The PDK used here is IHP SG13G2 with a modified .lib file: the timing, capacitance and power values were changed, while the .lef, .gds and wire RC files are unchanged. All results below are for the modified .lib, and differ from what the original PDK gives.

[config.mk]
export PLATFORM = ihp-sg13g2
export DESIGN_NAME = wb_hazard_ctrl_flat
export DESIGN_NICKNAME = d
export VERILOG_FILES = /design/src/rtl/wb_hazard_ctrl_pkg.sv /design/src/rtl/wb_hazard_ctrl_if.sv /design/src/rtl/wb_hazard_ctrl_hazard_detect.sv /design/src/rtl/wb_hazard_ctrl.sv /design/src/flat_wrapper.sv
export SDC_FILE = /design/constraint.sdc
export NUM_CORES = 1
export LEC_CHECK = 0
export ABC_CLOCK_PERIOD_IN_PS = 1000
export BUFFER_PORTS_ARGS = -buffer_cell sg13g2_buf_2
export CAP_MARGIN = 10
export CORE_MARGIN = 25
export CORE_UTILIZATION = 47
export CTS_BUF_LIST = sg13g2_buf_4
export DETAILED_ROUTE_END_ITERATION = 10
export LIB_FILES = /design/modified/sg13g2_stdcell_typ_1p20V_25C.lib
export PLACE_DENSITY = 0.88
export SLEW_MARGIN = 30
export SYNTH_ARGS = -nofsm -noshare
export SYNTH_HDL_FRONTEND = slang
export SYNTH_SLANG_ARGS = --single-unit
[constraint.sdc]
create_clock -name clk -period 1 [get_ports clk]
set_input_delay 0 -clock clk [delete_from_list [all_inputs] [get_ports clk]]
set_output_delay 0 -clock clk [all_outputs]
set_load 0.05 [all_outputs]
[src/rtl/wb_hazard_ctrl_pkg.sv]
// Shared widths, forwarding-select encodings and helpers for the pipeline
// register-file write side.
package wb_hazard_ctrl_pkg;

   localparam int DATA_W = 32;
   localparam int REG_AW = 5;

   typedef enum logic [1:0] {
      FWD_NONE = 2'b00,
      FWD_MEM  = 2'b01,
      FWD_WB   = 2'b10
   } fwd_sel_e;

   localparam logic [REG_AW-1:0] REG_ZERO = '0;

   // A load sitting in MEM has no data yet, so it never supplies a forward.
   function automatic fwd_sel_e fwd_select(
      input logic [REG_AW-1:0] src,
      input logic [REG_AW-1:0] mem_rd,
      input logic              mem_regwr,
      input logic              mem_load,
      input logic [REG_AW-1:0] wb_rd,
      input logic              wb_regwr
   );
      fwd_sel_e sel;
      sel = FWD_NONE;
      if (mem_regwr && !mem_load && (mem_rd != REG_ZERO) && (mem_rd == src)) begin
         sel = FWD_MEM;
      end else if (wb_regwr && (wb_rd != REG_ZERO) && (wb_rd == src)) begin
         sel = FWD_WB;
      end
      return sel;
   endfunction

endpackage

[src/rtl/wb_hazard_ctrl_if.sv]
// Bundle of decode, datapath, hazard and register-file write signals; the
// slave side is the hazard/writeback controller.
interface wb_hazard_ctrl_if;
   import wb_hazard_ctrl_pkg::*;

   logic [REG_AW-1:0] id_rs;
   logic [REG_AW-1:0] id_rt;
   logic [REG_AW-1:0] id_rd;
   logic              id_regwr;
   logic              id_load;
   logic              flush;
   logic [DATA_W-1:0] ex_alu_result;
   logic [DATA_W-1:0] mem_rdata;

   logic              stall;
   fwd_sel_e          fwd_a;
   fwd_sel_e          fwd_b;
   logic [DATA_W-1:0] mem_fwd_data;
   logic [DATA_W-1:0] wb_fwd_data;
   logic [REG_AW-1:0] rf_rw;
   logic [DATA_W-1:0] rf_busw;
   logic              rf_regwr;

   modport master (
      output id_rs, id_rt, id_rd, id_regwr, id_load, flush, ex_alu_result, mem_rdata,
      input  stall, fwd_a, fwd_b, mem_fwd_data, wb_fwd_data, rf_rw, rf_busw, rf_regwr
   );

   modport slave (
      input  id_rs, id_rt, id_rd, id_regwr, id_load, flush, ex_alu_result, mem_rdata,
      output stall, fwd_a, fwd_b, mem_fwd_data, wb_fwd_data, rf_rw, rf_busw, rf_regwr
   );

endinterface

[src/rtl/wb_hazard_ctrl_hazard_detect.sv]
// Purely combinational load-use stall and EX operand forwarding selects.
module wb_hazard_ctrl_hazard_detect
   import wb_hazard_ctrl_pkg::*;
(
   input  logic [REG_AW-1:0] id_rs,
   input  logic [REG_AW-1:0] id_rt,
   input  logic [REG_AW-1:0] ex_rs,
   input  logic [REG_AW-1:0] ex_rt,
   input  logic [REG_AW-1:0] ex_rd,
   input  logic              ex_regwr,
   input  logic              ex_load,
   input  logic [REG_AW-1:0] mem_rd,
   input  logic              mem_regwr,
   input  logic              mem_load,
   input  logic [REG_AW-1:0] wb_rd,
   input  logic              wb_regwr,
   output logic              stall,
   output fwd_sel_e          fwd_a,
   output fwd_sel_e          fwd_b
);

   // One stall cycle is enough: next cycle the load is in MEM and WB-forward covers it.
   always_comb begin
      stall = ex_load && ex_regwr && (ex_rd != REG_ZERO) &&
              ((ex_rd == id_rs) || (ex_rd == id_rt));
      fwd_a = fwd_select(ex_rs, mem_rd, mem_regwr, mem_load, wb_rd, wb_regwr);
      fwd_b = fwd_select(ex_rt, mem_rd, mem_regwr, mem_load, wb_rd, wb_regwr);
   end

endmodule

[src/rtl/wb_hazard_ctrl.sv]
// EX/MEM/WB stage registers for destination control and result data, driving
// the register-file write port and the hazard unit.
module wb_hazard_ctrl
   import wb_hazard_ctrl_pkg::*;
(
   input  logic           clk,
   input  logic           reset,
   wb_hazard_ctrl_if.slave bus
);

   logic [REG_AW-1:0] ex_rs_q, ex_rs_d;
   logic [REG_AW-1:0] ex_rt_q, ex_rt_d;
   logic [REG_AW-1:0] ex_rd_q, ex_rd_d;
   logic              ex_regwr_q, ex_regwr_d;
   logic              ex_load_q, ex_load_d;
   logic [REG_AW-1:0] mem_rd_q, mem_rd_d;
   logic              mem_regwr_q, mem_regwr_d;
   logic              mem_load_q, mem_load_d;
   logic [DATA_W-1:0] mem_alu_q, mem_alu_d;
   logic [REG_AW-1:0] wb_rd_q, wb_rd_d;
   logic              wb_regwr_q, wb_regwr_d;
   logic [DATA_W-1:0] wb_data_q, wb_data_d;

   logic              stall;
   logic              bubble;

   // Stall and flush collapse into the same single bubble in EX.
   always_comb begin
      bubble      = stall || bus.flush;
      ex_rs_d     = bus.id_rs;
      ex_rt_d     = bus.id_rt;
      ex_rd_d     = bubble ? REG_ZERO : bus.id_rd;
      ex_regwr_d  = bubble ? 1'b0 : bus.id_regwr;
      ex_load_d   = bubble ? 1'b0 : bus.id_load;
      mem_rd_d    = ex_rd_q;
      mem_regwr_d = ex_regwr_q;
      mem_load_d  = ex_load_q;
      mem_alu_d   = bus.ex_alu_result;
      wb_rd_d     = mem_rd_q;
      wb_regwr_d  = mem_regwr_q;
      wb_data_d   = mem_load_q ? bus.mem_rdata : mem_alu_q;
   end

   always_ff @(posedge clk or posedge reset) begin
      if (reset) begin
         ex_rs_q     <= '0;
         ex_rt_q     <= '0;
         ex_rd_q     <= '0;
         ex_regwr_q  <= 1'b0;
         ex_load_q   <= 1'b0;
         mem_rd_q    <= '0;
         mem_regwr_q <= 1'b0;
         mem_load_q  <= 1'b0;
         mem_alu_q   <= '0;
         wb_rd_q     <= '0;
         wb_regwr_q  <= 1'b0;
         wb_data_q   <= '0;
      end else begin
         ex_rs_q     <= ex_rs_d;
         ex_rt_q     <= ex_rt_d;
         ex_rd_q     <= ex_rd_d;
         ex_regwr_q  <= ex_regwr_d;
         ex_load_q   <= ex_load_d;
         mem_rd_q    <= mem_rd_d;
         mem_regwr_q <= mem_regwr_d;
         mem_load_q  <= mem_load_d;
         mem_alu_q   <= mem_alu_d;
         wb_rd_q     <= wb_rd_d;
         wb_regwr_q  <= wb_regwr_d;
         wb_data_q   <= wb_data_d;
      end
   end

   wb_hazard_ctrl_hazard_detect u_hazard_detect (
      .id_rs     (bus.id_rs),
      .id_rt     (bus.id_rt),
      .ex_rs     (ex_rs_q),
      .ex_rt     (ex_rt_q),
      .ex_rd     (ex_rd_q),
      .ex_regwr  (ex_regwr_q),
      .ex_load   (ex_load_q),
      .mem_rd    (mem_rd_q),
      .mem_regwr (mem_regwr_q),
      .mem_load  (mem_load_q),
      .wb_rd     (wb_rd_q),
      .wb_regwr  (wb_regwr_q),
      .stall     (stall),
      .fwd_a     (bus.fwd_a),
      .fwd_b     (bus.fwd_b)
   );

   // Writes to r0 are suppressed here so the register file never sees them.
   assign bus.stall        = stall;
   assign bus.mem_fwd_data = mem_alu_q;
   assign bus.wb_fwd_data  = wb_data_q;
   assign bus.rf_rw        = wb_rd_q;
   assign bus.rf_busw      = wb_data_q;
   assign bus.rf_regwr     = wb_regwr_q && (wb_rd_q != REG_ZERO);

endmodule

[src/flat_wrapper.sv]
// flat-port wrapper written by rule: the top's interface ports become plain ports
module wb_hazard_ctrl_flat import wb_hazard_ctrl_pkg::*;
  (clk, reset, bus_id_rs, bus_id_rt, bus_id_rd, bus_id_regwr, bus_id_load, bus_flush, bus_ex_alu_result, bus_mem_rdata, bus_stall, bus_fwd_a, bus_fwd_b, bus_mem_fwd_data, bus_wb_fwd_data, bus_rf_rw, bus_rf_busw, bus_rf_regwr);
  wb_hazard_ctrl_if bus_i ();
  input  logic clk;
  input  logic reset;
  input wire logic [$bits(bus_i.id_rs)-1:0] bus_id_rs;
  input wire logic [$bits(bus_i.id_rt)-1:0] bus_id_rt;
  input wire logic [$bits(bus_i.id_rd)-1:0] bus_id_rd;
  input wire logic [$bits(bus_i.id_regwr)-1:0] bus_id_regwr;
  input wire logic [$bits(bus_i.id_load)-1:0] bus_id_load;
  input wire logic [$bits(bus_i.flush)-1:0] bus_flush;
  input wire logic [$bits(bus_i.ex_alu_result)-1:0] bus_ex_alu_result;
  input wire logic [$bits(bus_i.mem_rdata)-1:0] bus_mem_rdata;
  output wire logic [$bits(bus_i.stall)-1:0] bus_stall;
  output wire logic [$bits(bus_i.fwd_a)-1:0] bus_fwd_a;
  output wire logic [$bits(bus_i.fwd_b)-1:0] bus_fwd_b;
  output wire logic [$bits(bus_i.mem_fwd_data)-1:0] bus_mem_fwd_data;
  output wire logic [$bits(bus_i.wb_fwd_data)-1:0] bus_wb_fwd_data;
  output wire logic [$bits(bus_i.rf_rw)-1:0] bus_rf_rw;
  output wire logic [$bits(bus_i.rf_busw)-1:0] bus_rf_busw;
  output wire logic [$bits(bus_i.rf_regwr)-1:0] bus_rf_regwr;
  assign bus_i.id_rs = bus_id_rs;
  assign bus_i.id_rt = bus_id_rt;
  assign bus_i.id_rd = bus_id_rd;
  assign bus_i.id_regwr = bus_id_regwr;
  assign bus_i.id_load = bus_id_load;
  assign bus_i.flush = bus_flush;
  assign bus_i.ex_alu_result = bus_ex_alu_result;
  assign bus_i.mem_rdata = bus_mem_rdata;
  assign bus_stall = bus_i.stall;
  assign bus_fwd_a = bus_i.fwd_a;
  assign bus_fwd_b = bus_i.fwd_b;
  assign bus_mem_fwd_data = bus_i.mem_fwd_data;
  assign bus_wb_fwd_data = bus_i.wb_fwd_data;
  assign bus_rf_rw = bus_i.rf_rw;
  assign bus_rf_busw = bus_i.rf_busw;
  assign bus_rf_regwr = bus_i.rf_regwr;
  wb_hazard_ctrl u_core (.clk(clk), .reset(reset), .bus(bus_i));
endmodule
[ihp-sg13g2_excerpts/config.mk]
# Some lines of ihp-sg13g2/config.mk
# A value set with ?= is a default, which the design's own settings replace.
export DONT_USE_CELLS += \
sg13g2_lgcp_1 \
sg13g2_sighold \
sg13g2_slgcp_1 \
sg13g2_dfrbp_2
export MIN_ROUTING_LAYER    ?= Metal2
export MAX_ROUTING_LAYER    ?= Metal5
[ihp-sg13g2_excerpts/tech.lef]
# Some lines of ihp-sg13g2/lef/sg13g2_tech.lef
LAYER Metal2
  TYPE ROUTING ;
  DIRECTION VERTICAL ;
  PITCH 0.48 ;
  WIDTH 0.20 ;
END Metal2
LAYER Metal3
  TYPE ROUTING ;
  DIRECTION HORIZONTAL ;
  PITCH 0.42 ;
  WIDTH 0.20 ;
END Metal3
LAYER Metal4
  TYPE ROUTING ;
  DIRECTION VERTICAL ;
  PITCH 0.48 ;
  WIDTH 0.20 ;
END Metal4
LAYER Metal5
  TYPE ROUTING ;
  DIRECTION HORIZONTAL ;
  PITCH 0.42 ;
  WIDTH 0.20 ;
END Metal5
# Some lines of ihp-sg13g2/lef/sg13g2_stdcell.lef
SITE CoreSite
  CLASS CORE ;
  SIZE 0.48 BY 3.78 ;
END CoreSite
[ihp-sg13g2_excerpts/setRC.tcl]
# Some lines of ihp-sg13g2/setRC.tcl
# kohm/um and pF/um, for estimates until the routed wires are extracted.
set_layer_rc -layer Metal2 -resistance 2.53519E-03 -capacitance 1.69121E-04
set_layer_rc -layer Metal3 -resistance 1.54329E-03 -capacitance 1.82832E-04
set_layer_rc -layer Metal4 -resistance 6.31424E-04 -capacitance 1.66454E-04
set_layer_rc -layer Metal5 -resistance 6.84051E-04 -capacitance 8.57431E-05
set_wire_rc -signal -resistance 2.07259E-03 -capacitance 1.73072E-04
set_wire_rc -clock -resistance 2.48603E-03 -capacitance 1.44812E-04
[ihp-sg13g2_excerpts/modified/cells.lib]
/* Modified .lib (not the original IHP SG13G2 values) */
/* An excerpt, not the whole library; the values are the modified ones that the flow read. It holds,
   for a selection of cell families, the type with the most total area after synthesis of run 1. It
   also covers part of the worst setup path after synthesis of run 1. Some of that path's arcs have
   their delay table, with only the index points near the path's slews and loads. The other tables
   are samples, cut to their first index points. Other cells, attributes and tables are omitted. */
/* /design/modified/sg13g2_stdcell_typ_1p20V_25C.lib (modified) */
library (sg13g2_stdcell_typ_1p20V_25C) {
  delay_model : table_lookup;
  capacitive_load_unit (1,pf);
  leakage_power_unit : "1pW";
  time_unit : "1ns";
  voltage_unit : "1V";
  nom_voltage : 1.2;
  power_lut_template (POWER_7x7ds1) {
    variable_1 : input_transition_time;
    variable_2 : total_output_net_capacitance;
  }
  lu_table_template (TIMING_DELAY_7x7ds1) {
    variable_1 : input_net_transition;
    variable_2 : total_output_net_capacitance;
  }
  power_lut_template (passive_POWER_7x1ds1) {
    variable_1 : input_transition_time;
  }
  cell (sg13g2_a22oi_1) {
    area : 10.8486;
    cell_leakage_power : 174.97;
    pin (Y) {
      direction : "output";
      function : "!((A1*A2)+(B1*B2))";
      timing () {
        related_pin : "A1";
        timing_sense : negative_unate;
        timing_type : combinational;
        cell_rise (TIMING_DELAY_7x7ds1) {
          index_1 ("0.0186, 0.0966");
          index_2 ("0.001, 0.0234, 0.039");
          values ( \
            "0.0378527, 0.129885, 0.193019", \
            "0.0574196, 0.153199, 0.216594" \
          );
        }
      }
    }
    pin (A1) {
      direction : "input";
      capacitance : 0.0036933;
    }
    pin (A2) {
      direction : "input";
      capacitance : 0.00368387;
    }
    pin (B1) {
      direction : "input";
      capacitance : 0.00361507;
    }
    pin (B2) {
      direction : "input";
      capacitance : 0.00358831;
    }
  }
  cell (sg13g2_and2_1) {
    area : 9.072;
    cell_leakage_power : 138.986;
    pin (X) {
      direction : "output";
      function : "(A*B)";
      timing () {
        related_pin : "B";
        timing_sense : positive_unate;
        timing_type : combinational;
        cell_rise (TIMING_DELAY_7x7ds1) {
          index_1 ("0.0186, 0.0966");
          index_2 ("0.039, 0.0648");
          values ( \
            "0.153969, 0.214127", \
            "0.18065, 0.240832" \
          );
        }
      }
    }
    pin (A) {
      direction : "input";
      capacitance : 0.00305107;
    }
    pin (B) {
      direction : "input";
      capacitance : 0.00304334;
    }
  }
  cell (sg13g2_buf_1) {
    area : 7.2576;
    cell_leakage_power : 162.166;
    pin (X) {
      direction : "output";
      function : "A";
      timing () {
        related_pin : "A";
        timing_sense : positive_unate;
        timing_type : combinational;
        cell_rise (TIMING_DELAY_7x7ds1) {
          index_1 ("0.0186, 0.0966, 0.174");
          index_2 ("0.001, 0.0234");
          values ( \
            "0.0382697, 0.0887925", \
            "0.0638902, 0.114906", \
            "0.0799168, 0.1315" \
          );
        }
      }
    }
    pin (A) {
      direction : "input";
      capacitance : 0.00219549;
    }
  }
  cell (sg13g2_dfrbpq_1) {
    area : 48.9888;
    cell_leakage_power : 704.512;
    pin (Q) {
      direction : "output";
      function : "IQ";
      timing () {
        related_pin : "CLK";
        timing_sense : non_unate;
        timing_type : rising_edge;
        cell_rise (TIMING_DELAY_7x7ds1) {
          index_1 ("0.0186, 0.0966");
          index_2 ("0.039, 0.0648");
          values ( \
            "0.211898, 0.269394", \
            "0.242507, 0.299717" \
          );
        }
      }
    }
    pin (CLK) {
      direction : "input";
      capacitance : 0.00240962;
      internal_power () {
        rise_power (passive_POWER_7x1ds1) {
          index_1 ("0.0186, 0.0966, 0.174");
          values ( \
            "0.0132562, 0.0127926, 0.0128243" \
          );
        }
      }
    }
    pin (D) {
      direction : "input";
      capacitance : 0.00123507;
    }
    pin (RESET_B) {
      direction : "input";
      capacitance : 0.00442539;
    }
    ff (IQ,IQN) {
      clear : "RESET_B'";
      clocked_on : "CLK";
      next_state : "D";
    }
  }
  cell (sg13g2_inv_1) {
    area : 5.4432;
    cell_leakage_power : 83.1642;
    pin (Y) {
      direction : "output";
      function : "!(A)";
      timing () {
        related_pin : "A";
        timing_sense : negative_unate;
        timing_type : combinational;
        cell_rise (TIMING_DELAY_7x7ds1) {
          index_1 ("0.0186, 0.0966, 0.174");
          index_2 ("0.001, 0.0234");
          values ( \
            "0.0106936, 0.0441464", \
            "0.0207134, 0.0662371", \
            "0.0257188, 0.0837356" \
          );
        }
      }
    }
    pin (A) {
      direction : "input";
      capacitance : 0.00272408;
    }
  }
  cell (sg13g2_mux2_1) {
    area : 18.144;
    cell_leakage_power : 492.678;
    pin (X) {
      direction : "output";
      function : "(!S*A0)+(S*A1)";
      timing () {
        related_pin : "A0";
        timing_sense : positive_unate;
        timing_type : combinational;
        cell_rise (TIMING_DELAY_7x7ds1) {
          index_1 ("0.0186, 0.0966");
          index_2 ("0.001, 0.0234, 0.039");
          values ( \
            "0.0544337, 0.103091, 0.133675", \
            "0.0789026, 0.127789, 0.15844" \
          );
        }
      }
      internal_power () {
        related_pin : "S";
        rise_power (POWER_7x7ds1) {
          index_1 ("0.0186, 0.0966");
          index_2 ("0.001, 0.0234, 0.039");
          values ( \
            "0.00726142, 0.0075659, 0.0075879", \
            "0.00718834, 0.00747738, 0.0075241" \
          );
        }
      }
    }
    pin (A0) {
      direction : "input";
      capacitance : 0.00289177;
    }
    pin (A1) {
      direction : "input";
      capacitance : 0.00299999;
    }
    pin (S) {
      direction : "input";
      capacitance : 0.00525232;
    }
  }
  cell (sg13g2_nand2b_1) {
    area : 9.072;
    pin (Y) {
      direction : "output";
      function : "!(!A_N*B)";
      timing () {
        related_pin : "B";
        timing_sense : negative_unate;
        timing_type : combinational;
        cell_rise (TIMING_DELAY_7x7ds1) {
          index_1 ("0.0186, 0.0966, 0.174");
          index_2 ("0.001, 0.0234, 0.039");
          values ( \
            "0.0151709, 0.0524826, 0.0776684", \
            "0.0303567, 0.0776202, 0.103432", \
            "0.0383805, 0.0977178, 0.12641" \
          );
        }
      }
    }
    pin (A_N) {
      direction : "input";
      capacitance : 0.00253366;
    }
    pin (B) {
      direction : "input";
      capacitance : 0.00341867;
    }
  }
  cell (sg13g2_nand4_1) {
    area : 10.8864;
    cell_leakage_power : 190.469;
    pin (Y) {
      direction : "output";
      function : "!(A*B*C*D)";
    }
    pin (A) {
      direction : "input";
      capacitance : 0.00324426;
    }
    pin (B) {
      direction : "input";
      capacitance : 0.00340168;
    }
    pin (C) {
      direction : "input";
      capacitance : 0.00342285;
    }
    pin (D) {
      direction : "input";
      capacitance : 0.00338925;
    }
  }
  cell (sg13g2_nor2_1) {
    area : 7.2576;
    cell_leakage_power : 81.265;
    pin (Y) {
      direction : "output";
      function : "!(A+B)";
    }
    pin (A) {
      direction : "input";
      capacitance : 0.00319271;
    }
    pin (B) {
      direction : "input";
      capacitance : 0.00306501;
    }
  }
  cell (sg13g2_nor4_1) {
    area : 10.8864;
    pin (Y) {
      direction : "output";
      function : "!(A+B+C+D)";
      timing () {
        related_pin : "A";
        timing_sense : negative_unate;
        timing_type : combinational;
        cell_fall (TIMING_DELAY_7x7ds1) {
          index_1 ("0.174, 0.3294");
          index_2 ("0.001, 0.0234");
          values ( \
            "0.0460832, 0.0916277", \
            "0.0621988, 0.122855" \
          );
        }
      }
    }
    pin (A) {
      direction : "input";
      capacitance : 0.00313609;
    }
    pin (B) {
      direction : "input";
      capacitance : 0.00315315;
    }
    pin (C) {
      direction : "input";
      capacitance : 0.00312095;
    }
    pin (D) {
      direction : "input";
      capacitance : 0.00297422;
    }
  }
  cell (sg13g2_o21ai_1) {
    area : 9.072;
    cell_leakage_power : 264.678;
    pin (Y) {
      direction : "output";
      function : "!((A1+A2)*B1)";
      timing () {
        related_pin : "A1";
        timing_sense : negative_unate;
        timing_type : combinational;
        cell_rise (TIMING_DELAY_7x7ds1) {
          index_1 ("0.0186, 0.0966, 0.174");
          index_2 ("0.001, 0.0234");
          values ( \
            "0.0528048, 0.176665", \
            "0.0753252, 0.202265", \
            "0.0899684, 0.224174" \
          );
        }
      }
    }
    pin (A1) {
      direction : "input";
      capacitance : 0.00316926;
    }
    pin (A2) {
      direction : "input";
      capacitance : 0.00314016;
    }
    pin (B1) {
      direction : "input";
      capacitance : 0.00301705;
    }
  }
  cell (sg13g2_or4_1) {
    area : 14.5152;
    cell_leakage_power : 212.226;
    pin (X) {
      direction : "output";
      function : "(A+B+C+D)";
      timing () {
        related_pin : "A";
        timing_sense : positive_unate;
        timing_type : combinational;
        cell_rise (TIMING_DELAY_7x7ds1) {
          index_1 ("0.0186, 0.0966");
          index_2 ("0.001, 0.0234, 0.039");
          values ( \
            "0.0628215, 0.127588, 0.16868", \
            "0.102886, 0.16751, 0.208616" \
          );
        }
      }
    }
    pin (A) {
      direction : "input";
      capacitance : 0.00230319;
    }
    pin (B) {
      direction : "input";
      capacitance : 0.00222246;
    }
    pin (C) {
      direction : "input";
      capacitance : 0.00219331;
    }
    pin (D) {
      direction : "input";
      capacitance : 0.00212024;
    }
  }
  cell (sg13g2_xor2_1) {
    area : 14.5152;
    cell_leakage_power : 310.493;
    pin (X) {
      direction : "output";
      function : "(A^B)";
      timing () {
        related_pin : "A";
        timing_sense : non_unate;
        timing_type : combinational;
        cell_rise (TIMING_DELAY_7x7ds1) {
          index_1 ("0.0186, 0.0966, 0.174");
          index_2 ("0.001, 0.0234, 0.039");
          values ( \
            "0.0546154, 0.17732, 0.261361", \
            "0.0812258, 0.208103, 0.292417", \
            "0.0975105, 0.234016, 0.319036" \
          );
        }
      }
      internal_power () {
        related_pin : "B";
        rise_power (POWER_7x7ds1) {
          index_1 ("0.0186, 0.0966, 0.174");
          index_2 ("0.001, 0.0234, 0.039");
          values ( \
            "0.00512087, 0.00481913, 0.00466314", \
            "0.00461867, 0.00457867, 0.00447788", \
            "0.00450651, 0.00452177, 0.0044478" \
          );
        }
      }
    }
    pin (A) {
      direction : "input";
      capacitance : 0.00574527;
    }
    pin (B) {
      direction : "input";
      capacitance : 0.00513561;
    }
  }
}
The following results are with the modified .lib, not the original.
Yosys cells after proc, flatten, opt, wreduce, memory -nomap -nowiden. Cells that the tools add are included.

Bits in registers: 94. Latch bits: 0. Memory bits (writable): 0. Memory bits (read-only): 0. Input bits: 84. Output and inout bits: 107. Logic and storage cells: 42. Memories: 0.

Add/subtract/negate cells: 0. $mul: 0. Divide/modulo/power cells: 0. Order comparisons: 0. Equal/unequal tests: 6. Shift operators: 0. Mux-type cells: 8. Bitwise logic cells: 0. Reductions and logical operators: 16.

Operator list (number): 2-to-1 mux 32 bit (1); equality test 5 bit (6); nonzero test 5 bit (3); logical AND 1 bit (10); 2-to-1 mux 2 bit (4); 2-to-1 mux 5 bit (1); logical OR 1 bit (2); 2-to-1 mux 1 bit (2); zero test 1 bit (1).

Longest topological paths before layout. Gate-level depths: netlist of run 1.

Depth in word-level cells: 5. Depth in mapped cells: 5.

Modules after synthesis. Synthesis of run 1 repeated with hierarchy kept, for this count alone.

Cell total of the unflattened synthesis: 226. Area, all modules: 6388.5 sq um.

By module, submodules not included: wb_hazard_ctrl (times used 1, cells each 175, area each 5709.9 sq um); wb_hazard_ctrl_hazard_detect (times used 1, cells each 51, area each 678.6 sq um).

Least setup slack after synthesis of run 1. Ideal clock, no wire load.

Kind: reg2out. From: reg u_core.wb_rd_q[3], in the netlist u_core.bus.rf_rw[3]. To: out bus_fwd_a[1]. Arrival: 0.966 ns. Required time: 1.000 ns. Setup slack: 0.034 ns. Stages on the path, launching flop included: 6. Buffers on the path: 0. Cell sequence: dfrbpq_1 > nor4_1 > nand2b_1 > and2_1 > nand4_1 > nor4_1.

Word-level cells in the longest chain between the ends: 5. Elaborated cells between the ends (all ways): 6. Classes of those cells: eq/ne: 1; mux: 2; reduce/logical: 3.

RTL lines: start, declared (RTL line wb_hazard_ctrl.sv:20) `logic [REG_AW-1:0] wb_rd_q, wb_rd_d;`; start signal, assigned (RTL line wb_hazard_ctrl.sv:68) `wb_rd_q <= wb_rd_d;`; nonzero test 5 bit; logical AND 1 bit; named net bus_rf_regwr (RTL line flat_wrapper.sv:22) `output wire logic [$bits(bus_i.rf_regwr)-1:0] bus_rf_regwr;`; logical AND 1 bit (RTL line wb_hazard_ctrl_pkg.sv:29) `end else if (wb_regwr && (wb_rd != REG_ZERO) && (wb_rd == src)) begin`; 2-to-1 mux 2 bit (RTL line wb_hazard_ctrl_pkg.sv:29); 2-to-1 mux 2 bit (RTL line wb_hazard_ctrl_pkg.sv:27) `if (mem_regwr && !mem_load && (mem_rd != REG_ZERO) && (mem_rd == src)) begin`; end, declared (RTL line flat_wrapper.sv:16) `output wire logic [$bits(bus_i.fwd_a)-1:0] bus_fwd_a;`.

The timed path passes the listed nets, and every way through them passes these cells.

Final worst setup path of run 1.
From: reg u_core.mem_rd_q[1]. To: out bus_fwd_b[1].

Word-level cells in the longest chain between the ends: 4. Elaborated cells between the ends (all ways): 5. Classes of those cells: eq/ne: 1; mux: 1; reduce/logical: 3.

RTL lines: start, declared (RTL line wb_hazard_ctrl.sv:16) `logic [REG_AW-1:0] mem_rd_q, mem_rd_d;`; start signal, assigned (RTL line wb_hazard_ctrl.sv:64) `mem_rd_q <= mem_rd_d;`; nonzero test 5 bit (RTL line wb_hazard_ctrl_pkg.sv:27); logical AND 1 bit (RTL line wb_hazard_ctrl_pkg.sv:27); logical AND 1 bit (*) (RTL line wb_hazard_ctrl_pkg.sv:27); 2-to-1 mux 2 bit (*) (RTL line wb_hazard_ctrl_pkg.sv:27); end, declared (RTL line flat_wrapper.sv:17) `output wire logic [$bits(bus_i.fwd_b)-1:0] bus_fwd_b;`.

Mark *: on every way between the ends. The rest lies on a longest branch, timed or not.

Use of the excerpt's cells after synthesis of run 1.
Cells by type: dfrbpq_1 (number 94, total area 4604.9 sq um); mux2_1 (number 32, total area 580.6 sq um); xor2_1 (number 18, total area 261.3 sq um); buf_1 (number 33, total area 239.5 sq um); nor2_1 (number 10, total area 72.6 sq um); nor4_1 (number 5, total area 54.4 sq um); inv_1 (number 9, total area 49.0 sq um); or4_1 (number 2, total area 29.0 sq um); o21ai_1 (number 3, total area 27.2 sq um); nand4_1 (number 2, total area 21.8 sq um); and2_1 (number 2, total area 18.1 sq um); a22oi_1 (number 1, total area 10.8 sq um); nand2b_1 (number 1, total area 9.1 sq um); types not in the excerpt (5) (number 20, total area 246.8 sq um); all cells (number 232, total area 6225.2 sq um).

Worst setup path after synthesis of run 1, arc by arc. Ideal clock, no wire load.

Kind: reg2out. Clock arrival at the launching flip-flop: 0.0000 ns.

Arcs: dfrbpq_1 (arc CLK->Q, edges rise->rise, input slew 0.0000 ns, output load 0.0647 pF, cell delay 0.2620 ns); nor4_1 (arc A->Y, edges rise->fall, input slew 0.2150 ns, output load 0.0033 pF, cell delay 0.0554 ns); nand2b_1 (arc B->Y, edges fall->rise, input slew 0.0365 ns, output load 0.0031 pF, cell delay 0.0224 ns); and2_1 (arc B->X, edges rise->rise, input slew 0.0190 ns, output load 0.0566 pF, cell delay 0.1950 ns); nand4_1 (arc A->Y, edges rise->fall, input slew 0.1999 ns, output load 0.0029 pF, cell delay 0.0716 ns); nor4_1 (arc D->Y, edges fall->rise, input slew 0.0570 ns, output load 0.0500 pF, cell delay 0.3599 ns).

Arrival: 0.9663 ns. Required time: 1.0000 ns. Setup slack: 0.0337 ns.

The following results are with the modified .lib, not the original.
==> results.py, run 1 <==
metrics = {
    "cts": {
        "clock_path_buffers": 2,
        "cts_tree": "built",
        "clkSinkCount": 94,
        "clock_latency_ps": 210,
        "cts_buffers": 17,
        "cts_max_level": 4,
        "clkSlewWorstSetupHoldPaths_ps": 40,
        "postCtsSetupRepairBufs": 0,
        "cts.root.buffer_cell": "buf_4",
    },
    "detailed_routing": {
        "drt-total-wl_um": 18140,
        "viasPerCell": 5.220,
        "drtPass1Iterations": 4,
        "routedWlPerCell_um": 35.63,
        "vias": 2657,
        "antenna_left": 0,
        "drt_first_iter_violations": 189,
        "drcViolationCount": 0,
    },
    "setup_path": {
        "cp_slowest_cell": "or4_1",
        "cp_num_buf_inv": 1,
        "crit_type": "reg -> out",
        "worstReg2RegStart": "u_core.ex_rd_q[2]",
        "reg2reg_to": "u_core.ex_rd_q[1]",
        "crit_fanout": 4,
        "critical_path.top_delay_family": "simple AND/OR/NAND/NOR gates",
        "worstPathArrival_ps": 900,
        "crit_chain": "or4_1 -> o21ai_1 -> nor4_1 -> nor4_2 -> buf_4",
        "startpoint_type": "flip-flop",
        "crit_path_end_kind": "output port",
        "r2r_cells": 5,
        "path_depth": 5,
        "cp-startpoint": "u_core.mem_rd_q[1]",
        "required_ps": 1000,
        "critPathMaxStageDelay_ps": 190,
        "ff2ff_setup_slack_ps": 230,
    },
    "synthesis": {
        "synth_seq_area_share_pct": 73.97,
        "ys_top_cells_by_area": "dfrbpq_1 74%, mux2_1 9.3%, xor2_1 4.2%, buf_1 3.8%, xnor2_1 2.8%",
        "synth-simple-area-share_pct": 4.022,
        "synthMuxAreaShare_pct": 9.327,
        "synth.avg_cell_area_um2": 26.83,
        "yosysTopAreaCell": "dfrbpq_1",
        "synth-xor-area-share_pct": 6.995,
        "netlist.area_leader.share_pct": 73.97,
        "yosysMostFrequentCell": "dfrbpq_1",
        "yosys-top-cells-count": "94 x dfrbpq_1, 33 x buf_1, 32 x mux2_1",
        "synth.net_count": 316,
        "synthFlopType": "dfrbpq_1",
        "syn_inst": 232,
        "synth_comb_area_leader": "multiplexers",
        "syn_area_um2": 6225,
        "synth_warnings": 1,
        "synthDistinctLibCells": 18,
        "synth_seq_cells": 94,
        "synth-compound-area-share_pct": 0.6115,
    },
    "placement": {
        "io_buffers": 190,
        "place_area_um2": 7844,
        "dp_hpwl_um": 12600,
        "dp.cells": 407,
        "gp_congestion": 0.6169,
    },
    "grt": {
        "overflow": 0,
        "grt_pass1_wl_um": 25020,
        "track_usage_pct": 8.981,
        "grt_pass1_vias": 2886,
        "grt_antenna_before_repair": 0,
        "grt_max_degree": 17,
    },
    "die": {
        "die_h_um": 165.1,
        "tap_cells": 0,
        "row_count": 30,
        "core_um2": 12950,
        "die-area_um2": 27250,
        "initial_utilization_pct": 48.05,
        "die_x_um": 165.1,
        "num_io_pins": 191,
    },
    "pwr": {
        "swShare_pct": 17.76,
        "seq_power_share_pct": 73.2,
        "switchingPower_w": 0.001543,
        "p_int_w": 0.007141,
        "pwr-share-clk_pct": 13.8,
        "p_leak_nw": 525.4,
        "ir_drop_uv": 9804,
        "p_total_w": 0.008684,
        "powerDensity_nw_per_um2": 915.9,
        "combPwrFrac_pct": 13.0,
    },
    "sta": {
        "timing.setup.tns_ps": 0,
        "fin_crit_ps": 904.8,
        "rsz0062_at_grt": "false",
        "maxSlewViolCount": 0,
        "holdWs_ps": 142.9,
        "drv_fanout": 1,
        "post-route-period-util_pct": 90.48,
        "hold_viol": 0,
        "skew_ps": 4.445,
        "max-slew-margin-rel_pct": 90.30,
        "fmax_ghz": 1.105,
        "setup_violations": 0,
        "worst_pin_slew_ps": 243.2,
    },
    "layout": {
        "finalNonFillerCells": 509,
        "antennaDiodeCount": 0,
        "drive_gt1_share_pct": 41.65,
        "area_growth_pct": 52.32,
        "finalNetCount": 593,
        "fin_area_um2": 9482,
    },
    "run": {
        "drv_cap": 0,
    },
    "hold_path": {
        "hold-path-endpoint": "u_core.bus.mem_fwd_data[7]",
        "holdPathStages": 2,
        "hp-class": "in -> reg",
        "min_from": "bus_ex_alu_result[7]",
    },
    "run_status": {
        "status": "finished with violations",
        "violations": "max-fanout violations",
    },
}
==> worst max path at each step <==
stage / to / slack (ps)
3_5_place_dp: u_core.ex_regwr_q / 250
2_1_floorplan: bus_fwd_a[1] / 30
6_report: bus_fwd_b[1] / 100
3_3_place_gp: u_core.ex_rd_q[3] / 290
4_1_cts: bus_fwd_b[1] / 50
5_1_grt: bus_fwd_a[1] / 10
==> what timing repair did <==
item                                    in CTS  in global routing
hold endpoints to repair                    83                  0
gates resized for setup                      0                  5
hold buffers                                83                  0
endpoints found under the setup margin       0                  2
==> placed cells by master (no fill, tap or decap), drive strengths merged, types with 2 or more instances in the layout <==
| cell | synthesis | layout |
|---|---|---|
| xor2 | 18 | 18 |
| mux2 | 32 | 32 |
| inv | 9 | 11 |
| nor3 | 2 | 2 |
| dlygate4sd3 | 0 | 83 |
| nand3 | 2 | 2 |
| dfrbpq | 94 | 94 |
| and2 | 2 | 2 |
| nor2 | 10 | 10 |
| xnor2 | 12 | 12 |
| nor4 | 5 | 5 |
| buf | 36 | 228 |
| nand4 | 2 | 2 |
| or4 | 2 | 2 |
| o21ai | 3 | 3 |
==> power by group through the flow <==
| stage | sequential (W) | clock (W) | combinational (W) |
|---|---|---|---|
| 2_1_floorplan | 0.00666 | 0 | 0.000366 |
| 3_5_place_dp | 0.00640 | 0 | 0.000957 |
| 5_1_grt | 0.00637 | 0.00136 | 0.00119 |
| 6_report | 0.00636 | 0.00120 | 0.00113 |
| 3_3_place_gp | 0.00639 | 0 | 0.000938 |
| 4_1_cts | 0.00635 | 0.00120 | 0.00112 |
==> layout make-up <==
type,count,area (um2)
multi-input combinational,93,1315
clock inverter,2,10.89
inverter,9,48.99
timing repair buffer,294,3251
sequential,94,4609
fill,507,3473
clock buffer,17,246.8
==> through the flow <==
| stage | setup slack, ps | utilization, % |
|---|---|---|
| CTS | 50.04 | 73.00 |
| global placement | 290.8 | 60.55 |
| finish | 95.19 | 73.19 |
| detailed placement | 246.3 | 60.55 |
| floorplan | 33.72 | - |
| global route | 11.42 | 73.19 |
==> registers in the layout, summed over array words and instances (netlist names) <==
name                     cells
u_core.mem_load_q            1
u_core.ex_rd_q               5
u_core.bus.rf_rw             5
u_core.ex_regwr_q            1
u_core.bus.rf_busw          32
u_core.ex_rt_q               5
u_core.bus.mem_fwd_data     32
u_core.ex_rs_q               5
u_core.wb_regwr_q            1
u_core.mem_regwr_q           1
u_core.mem_rd_q              5
u_core.ex_load_q             1
==> logic make-up (layout without fill, tap and decap cells) <==
logic type	count (synthesis)	count (layout)
AOI/OAI and AO/OA	4	4
DFF	94	94
buffers and inverters	45	322
muxes	32	32
and+or+nand+nor	27	27
xor gates and xnor gates	30	30
==> worst reg2reg max path, stage delays in order, from the launching register on <==
cell and delay, ps:
dfrbpq_1 180, xor2_1 110, nor3_1 70, a22oi_1 70, o21ai_1 220, nor2_1 40
==> per-layer routing <==
layer   vias up  routed length [um]  GRT usage (%)  part of all wire (%)
Metal4        0                 613         0.7782                   3.4
Metal2     1225               10580          24.58                    58
Metal1     1369                   -              -                     -
Metal3       63                6947          12.14                    38
Metal5        -                   0              0                     0
Note: power is estimated with default switching activity, not from simulation.
==> inputs of run 2 (changes only) <==
SETUP_SLACK_MARGIN = 0.5   (was default)
The following results are with the modified .lib, not the original.
==> run 2 against run 1 <==
Net effect:
- the run still ends with max-fanout violations unresolved
- sequential share of layout area is 7.5 points lower
- clock power up 12%
- global-route usage decreased by 0.30 points
- count of clock-buffer cells in the layout did not move
- routed wire length rose by 11%
- setup slack improved by 42 ps
==> results.py, run 2 (synthesis gave the netlist of run 1 again) <==
metrics = {
    "cts": {
        "cts_buffers": 17,
        "cts.root.buffer_cell": "buf_4",
        "clkSinkCount": 94,
        "clock_path_buffers": 2,
        "clkSlewWorstSetupHoldPaths_ps": 40,
        "cts_tree": "built",
        "clock_latency_ps": 210,
        "cts_max_level": 4,
    },
    "sta": {
        "rsz0062_at_grt": "true",
        "fmax_ghz": 1.158,
        "hold_viol": 0,
        "drv_fanout": 1,
        "post-route-period-util_pct": 86.33,
        "fin_crit_ps": 863.3,
        "maxSlewViolCount": 0,
        "max-slew-margin-rel_pct": 92.89,
        "worst_pin_slew_ps": 178.2,
        "skew_ps": 6.284,
        "setup_violations": 0,
        "timing.setup.tns_ps": 0,
    },
    "detailed_routing": {
        "drcViolationCount": 0,
        "drt-total-wl_um": 20070,
        "drtPass1Iterations": 4,
        "routedWlPerCell_um": 37.66,
        "antenna_left": 0,
        "vias": 2886,
        "viasPerCell": 5.415,
        "drt_first_iter_violations": 203,
    },
    "placement": {
        "gp_congestion": 0.5642,
        "io_buffers": 190,
        "dp_hpwl_um": 12630,
    },
    "setup_path": {
        "r2r_cells": 5,
        "crit_top_cell": "nor4_2",
        "worstPathArrival_ps": 860,
        "cp_num_buf_inv": 2,
        "crit_fanout": 2,
        "required_ps": 1000,
        "startpoint_type": "flip-flop",
        "crit_path_end_kind": "output port",
        "critPathMaxStageDelay_ps": 180,
        "critical_path.top_delay_family": "simple AND/OR/NAND/NOR gates",
        "cp_slowest_cell": "or4_1",
        "path_depth": 6,
        "crit_type": "reg -> out",
        "crit_chain": "or4_1 -> o21ai_1 -> buf_2 -> nor4_2 -> nor4_2 -> buf_8",
    },
    "die": {
        "core_um2": 12950,
        "die_x_um": 165.1,
        "initial_utilization_pct": 48.05,
        "die_h_um": 165.1,
        "num_io_pins": 191,
        "row_count": 30,
        "die-area_um2": 27250,
        "tap_cells": 0,
    },
    "layout": {
        "fillerInstances": 304,
        "finalNetCount": 605,
        "layout_common_cells": "90 x buf_8, 88 x buf_2, 82 x dlygate4sd3_1, 52 x dfrbpq_1, 42 x dfrbpq_2",
        "area_growth_pct": 82.98,
        "drive_gt1_share_pct": 51.03,
        "multi_input_area_um2": 1372,
        "final_common_cell": "buf_8",
        "antennaDiodeCount": 0,
        "seq_area_um2": 4681,
    },
    "grt": {
        "grt_pass1_vias": 2807,
        "grt_pass1_wl_um": 24470,
        "overflow": 0,
        "track_usage_pct": 8.685,
        "grt_antenna_before_repair": 0,
        "grt_max_degree": 17,
    },
    "run_status": {
        "status": "finished with violations",
        "violations": "max-fanout violations",
    },
    "pwr": {
        "ir_drop_uv": 8509,
        "p_leak_nw": 416.3,
        "powerDensity_nw_per_um2": 811.7,
        "p_total_w": 0.009246,
    },
    "run": {
        "drv_cap": 0,
    },
    "hold_path": {
        "hp-class": "in -> async",
    },
}
==> run 2: changes by cell type in the layout (fill, tap and decap cells not counted), moves of 6 or more <==
cell      previous run  this run
buf_2              189        88
buf_8                0        90
dfrbpq_1            92        52
dfrbpq_2             2        42
buf_4               20        36
inv_1               11        22
buf_16               0         6
==> run 2: where the power goes <==
group,internal [W],total [W],switching (W)
sequential,0.00631,0.00645,0.000144
clock,0.000518,0.00134,0.000820
combinational,0.000683,0.00146,0.000773
==> run 2: worst paths after layout <==
kind / end / from / slack (ps)
setup / recovery: bus_fwd_a[1] / u_core.mem_rd_q[1] / 140
setup reg to reg: u_core.ex_rd_q[4] / u_core.ex_rd_q[1] / 220
min in group clk: u_core.bus.mem_fwd_data[14] / bus_ex_alu_result[14] / 140
hold reg to reg: u_core.wb_regwr_q / u_core.mem_regwr_q / 160
max in group asynchronous: u_core.bus.mem_fwd_data[6] / reset / 660
hold / removal: u_core.bus.rf_busw[16] / reset / 30
==> run 2: routing by layer <==
| layer | vias to the layer above | global-route usage, % | wire length, um |
|---|---|---|---|
| Metal5 | - | 0 | 0 |
| Metal4 | 0 | 0.1523 | 694 |
| Metal3 | 76 | 10.08 | 6537 |
| Metal2 | 1402 | 26.51 | 12840 |
| Metal1 | 1408 | - | - |
==> run 2: layout make-up <==
type,count,area share [%]
Timing Repair Buffer,306,43.55
Sequential cell,94,41.10
Multi-Input combinational cell,93,12.04
Clock buffer,17,2.166
Clock inverter,14,0.6690
Inverter,9,0.4779
==> run 2: tightest hold or removal path: stages <==
cell and delay, ps:
buf_2 50, inv_4 20, buf_1 70
==> run 2: repair_timing <==
action                                 in CTS  in global routing
gates resized for setup                    40                216
hold buffers                               82                  0
pin swaps                                   8                  3
setup endpoints to repair                  50                130
endpoints found under the hold margin      81                  0
setup buffers                               7                  8
cloned                                      0                  0
==> run 2: stage by stage <==
stage          utilization, %  cell area [um2]  hold WS [ps]  instances  setup WS [ps]
3_5_place_dp            60.97             7898         70.20        405          214.8
4_1_cts                 76.15             9865         15.33        525          126.0
6_report                87.93            11390         28.41        533          136.7
2_1_floorplan               -             6349         25.78        232          249.5
5_1_grt                 87.93            11390         9.469        533          67.16
3_3_place_gp            60.97             7898         70.40        405          275.2
==> inputs of run 3 (changes only) <==
ABC_CLOCK_PERIOD_IN_PS = default   (was 1000)
RECOVER_POWER = 25   (was default)
The following results are with the modified .lib, not the original.
==> run 3 against run 2 <==
Net effect:
- the run still ends with max-fanout violations unresolved
- die area unchanged
- sequential cell count unchanged
- hold slack better by 53 ps
==> results.py, run 3 (synthesis gave the netlist of run 1 again) <==
metrics = {
    "run_status": {
        "status": "finished with violations",
        "violations": "max-fanout violations",
    },
    "die": {
        "row_count": 30,
        "die_x_um": 165.1,
        "die_h_um": 165.1,
        "tap_cells": 0,
        "die-area_um2": 27250,
        "num_io_pins": 191,
        "core_um2": 12950,
        "initial_utilization_pct": 48.05,
    },
    "setup_path": {
        "worstPathArrival_ps": 860,
        "crit_path_end_kind": "output port",
        "startpoint_type": "flip-flop",
        "reg2reg_to": "u_core.ex_load_q",
        "r2r_cells": 5,
        "crit_type": "reg -> out",
        "crit_fanout": 3,
        "ff2ff_setup_slack_ps": 210,
        "cp-startpoint": "u_core.mem_rd_q[1]",
        "required_ps": 1000,
        "worstReg2RegStart": "u_core.ex_rd_q[1]",
    },
    "sta": {
        "worst_pin_slew_ps": 167.2,
        "maxSlewViolCount": 0,
        "post-route-period-util_pct": 86.48,
        "hold_viol": 0,
        "fmax_ghz": 1.156,
        "setup_violations": 0,
        "rsz0062_at_grt": "true",
        "fin_crit_ps": 864.8,
        "holdWs_ps": 81.03,
        "max-slew-margin-rel_pct": 93.33,
        "drv_fanout": 1,
        "skew_ps": 5.963,
        "timing.setup.tns_ps": 0,
    },
    "cts": {
        "clkSlewWorstSetupHoldPaths_ps": 40,
        "cts_max_level": 4,
        "clock_latency_ps": 210,
        "cts.root.buffer_cell": "buf_4",
        "cts_buffers": 17,
        "clkSinkCount": 94,
        "clock_path_buffers": 2,
        "cts_tree": "built",
    },
    "layout": {
        "layout_common_cells": "90 x buf_8, 82 x dlygate4sd3_1, 79 x buf_2, 52 x dfrbpq_1, 42 x dfrbpq_2",
        "area_growth_pct": 82.63,
        "antennaDiodeCount": 0,
        "fin_area_um2": 11370,
        "multi_input_area_um2": 1372,
        "seq_area_um2": 4681,
        "drive_gt1_share_pct": 49.16,
        "fillerInstances": 310,
        "finalNetCount": 605,
        "final_common_cell": "buf_8",
    },
    "detailed_routing": {
        "drcViolationCount": 0,
        "drt-total-wl_um": 20040,
        "routedWlPerCell_um": 37.60,
        "drtPass1Iterations": 4,
        "drt_first_iter_violations": 194,
        "antenna_left": 0,
        "vias": 2873,
        "viasPerCell": 5.390,
    },
    "grt": {
        "grt_antenna_before_repair": 0,
        "grt_pass1_wl_um": 24470,
        "track_usage_pct": 8.685,
        "overflow": 0,
        "grt_max_degree": 17,
        "grt_pass1_vias": 2807,
    },
    "placement": {
        "gp_congestion": 0.5642,
        "place_area_um2": 7898,
        "dp_hpwl_um": 12630,
        "io_buffers": 190,
    },
    "hold_path": {
        "hp-class": "in -> async",
    },
    "pwr": {
        "ir_drop_uv": 8547,
        "p_leak_nw": 415.8,
        "powerDensity_nw_per_um2": 813.1,
    },
    "run": {
        "drv_cap": 0,
    },
}
run 3: cell types whose count changed in the layout (fill, tap and decap cells not counted):
cell	delta
inv_4	-1
inv_1	+1
buf_1	+9
buf_2	-9
run 3: where the power goes:
group / switching, W / internal (W)
Combinational: 0.000772 / 0.000680
Sequential: 0.000144 / 0.00631
Clock: 0.000823 / 0.000518
Total: 0.00174 / 0.00750
run 3: how the worst max path moves through the flow:
stage                         to
2_1_floorplan       bus_fwd_a[1]
3_3_place_gp   u_core.ex_rd_q[4]
3_5_place_dp   u_core.ex_rd_q[3]
4_1_cts             bus_fwd_a[1]
5_1_grt             bus_fwd_a[1]
6_report            bus_fwd_a[0]
run 3: routing by layer:
layer | GRT usage [%] | wire length (um) | vias up
Metal1 | - | - | 1405
Metal2 | 26.51 | 12770 | 1393
Metal3 | 10.08 | 6544 | 75
Metal4 | 0.1523 | 724 | 0
Metal5 | 0 | 0 | -
run 3: layout make-up:
type / count / area share [%]
clock inverter: 14 / 0.6703
multi-input combinational: 93 / 12.07
clock buffer: 17 / 2.170
sequential: 94 / 41.17
inverter: 9 / 0.4309
timing repair buffer: 306 / 43.49
run 3: metrics by stage:
step | setup slack, ps | power [W] | instances | utilization [%]
floorplan | 249.5 | 0.007051 | 232 | -
global placement | 275.2 | 0.007345 | 405 | 60.97
detailed placement | 214.8 | 0.007373 | 405 | 60.97
CTS | 126.0 | 0.008841 | 525 | 76.15
global route | 67.16 | 0.009477 | 533 | 87.76
finish | 135.2 | 0.009244 | 533 | 87.76
run 3: what timing repair did:
item                                   CTS  global route
endpoints found under the hold margin   81             0
setup buffers                            7             8
gates resized for setup                 40           216
pin swaps                                8             3
hold buffers                            82             0
setup endpoints to repair               50           130
run 3: critical path: stages (launching register included):
cell	delay (ps)
dfrbpq_2	150
buf_2	60
buf_8	50
xnor2_1	80
nand3_1	70
nor4_2	100
buf_2	80
buf_8	60
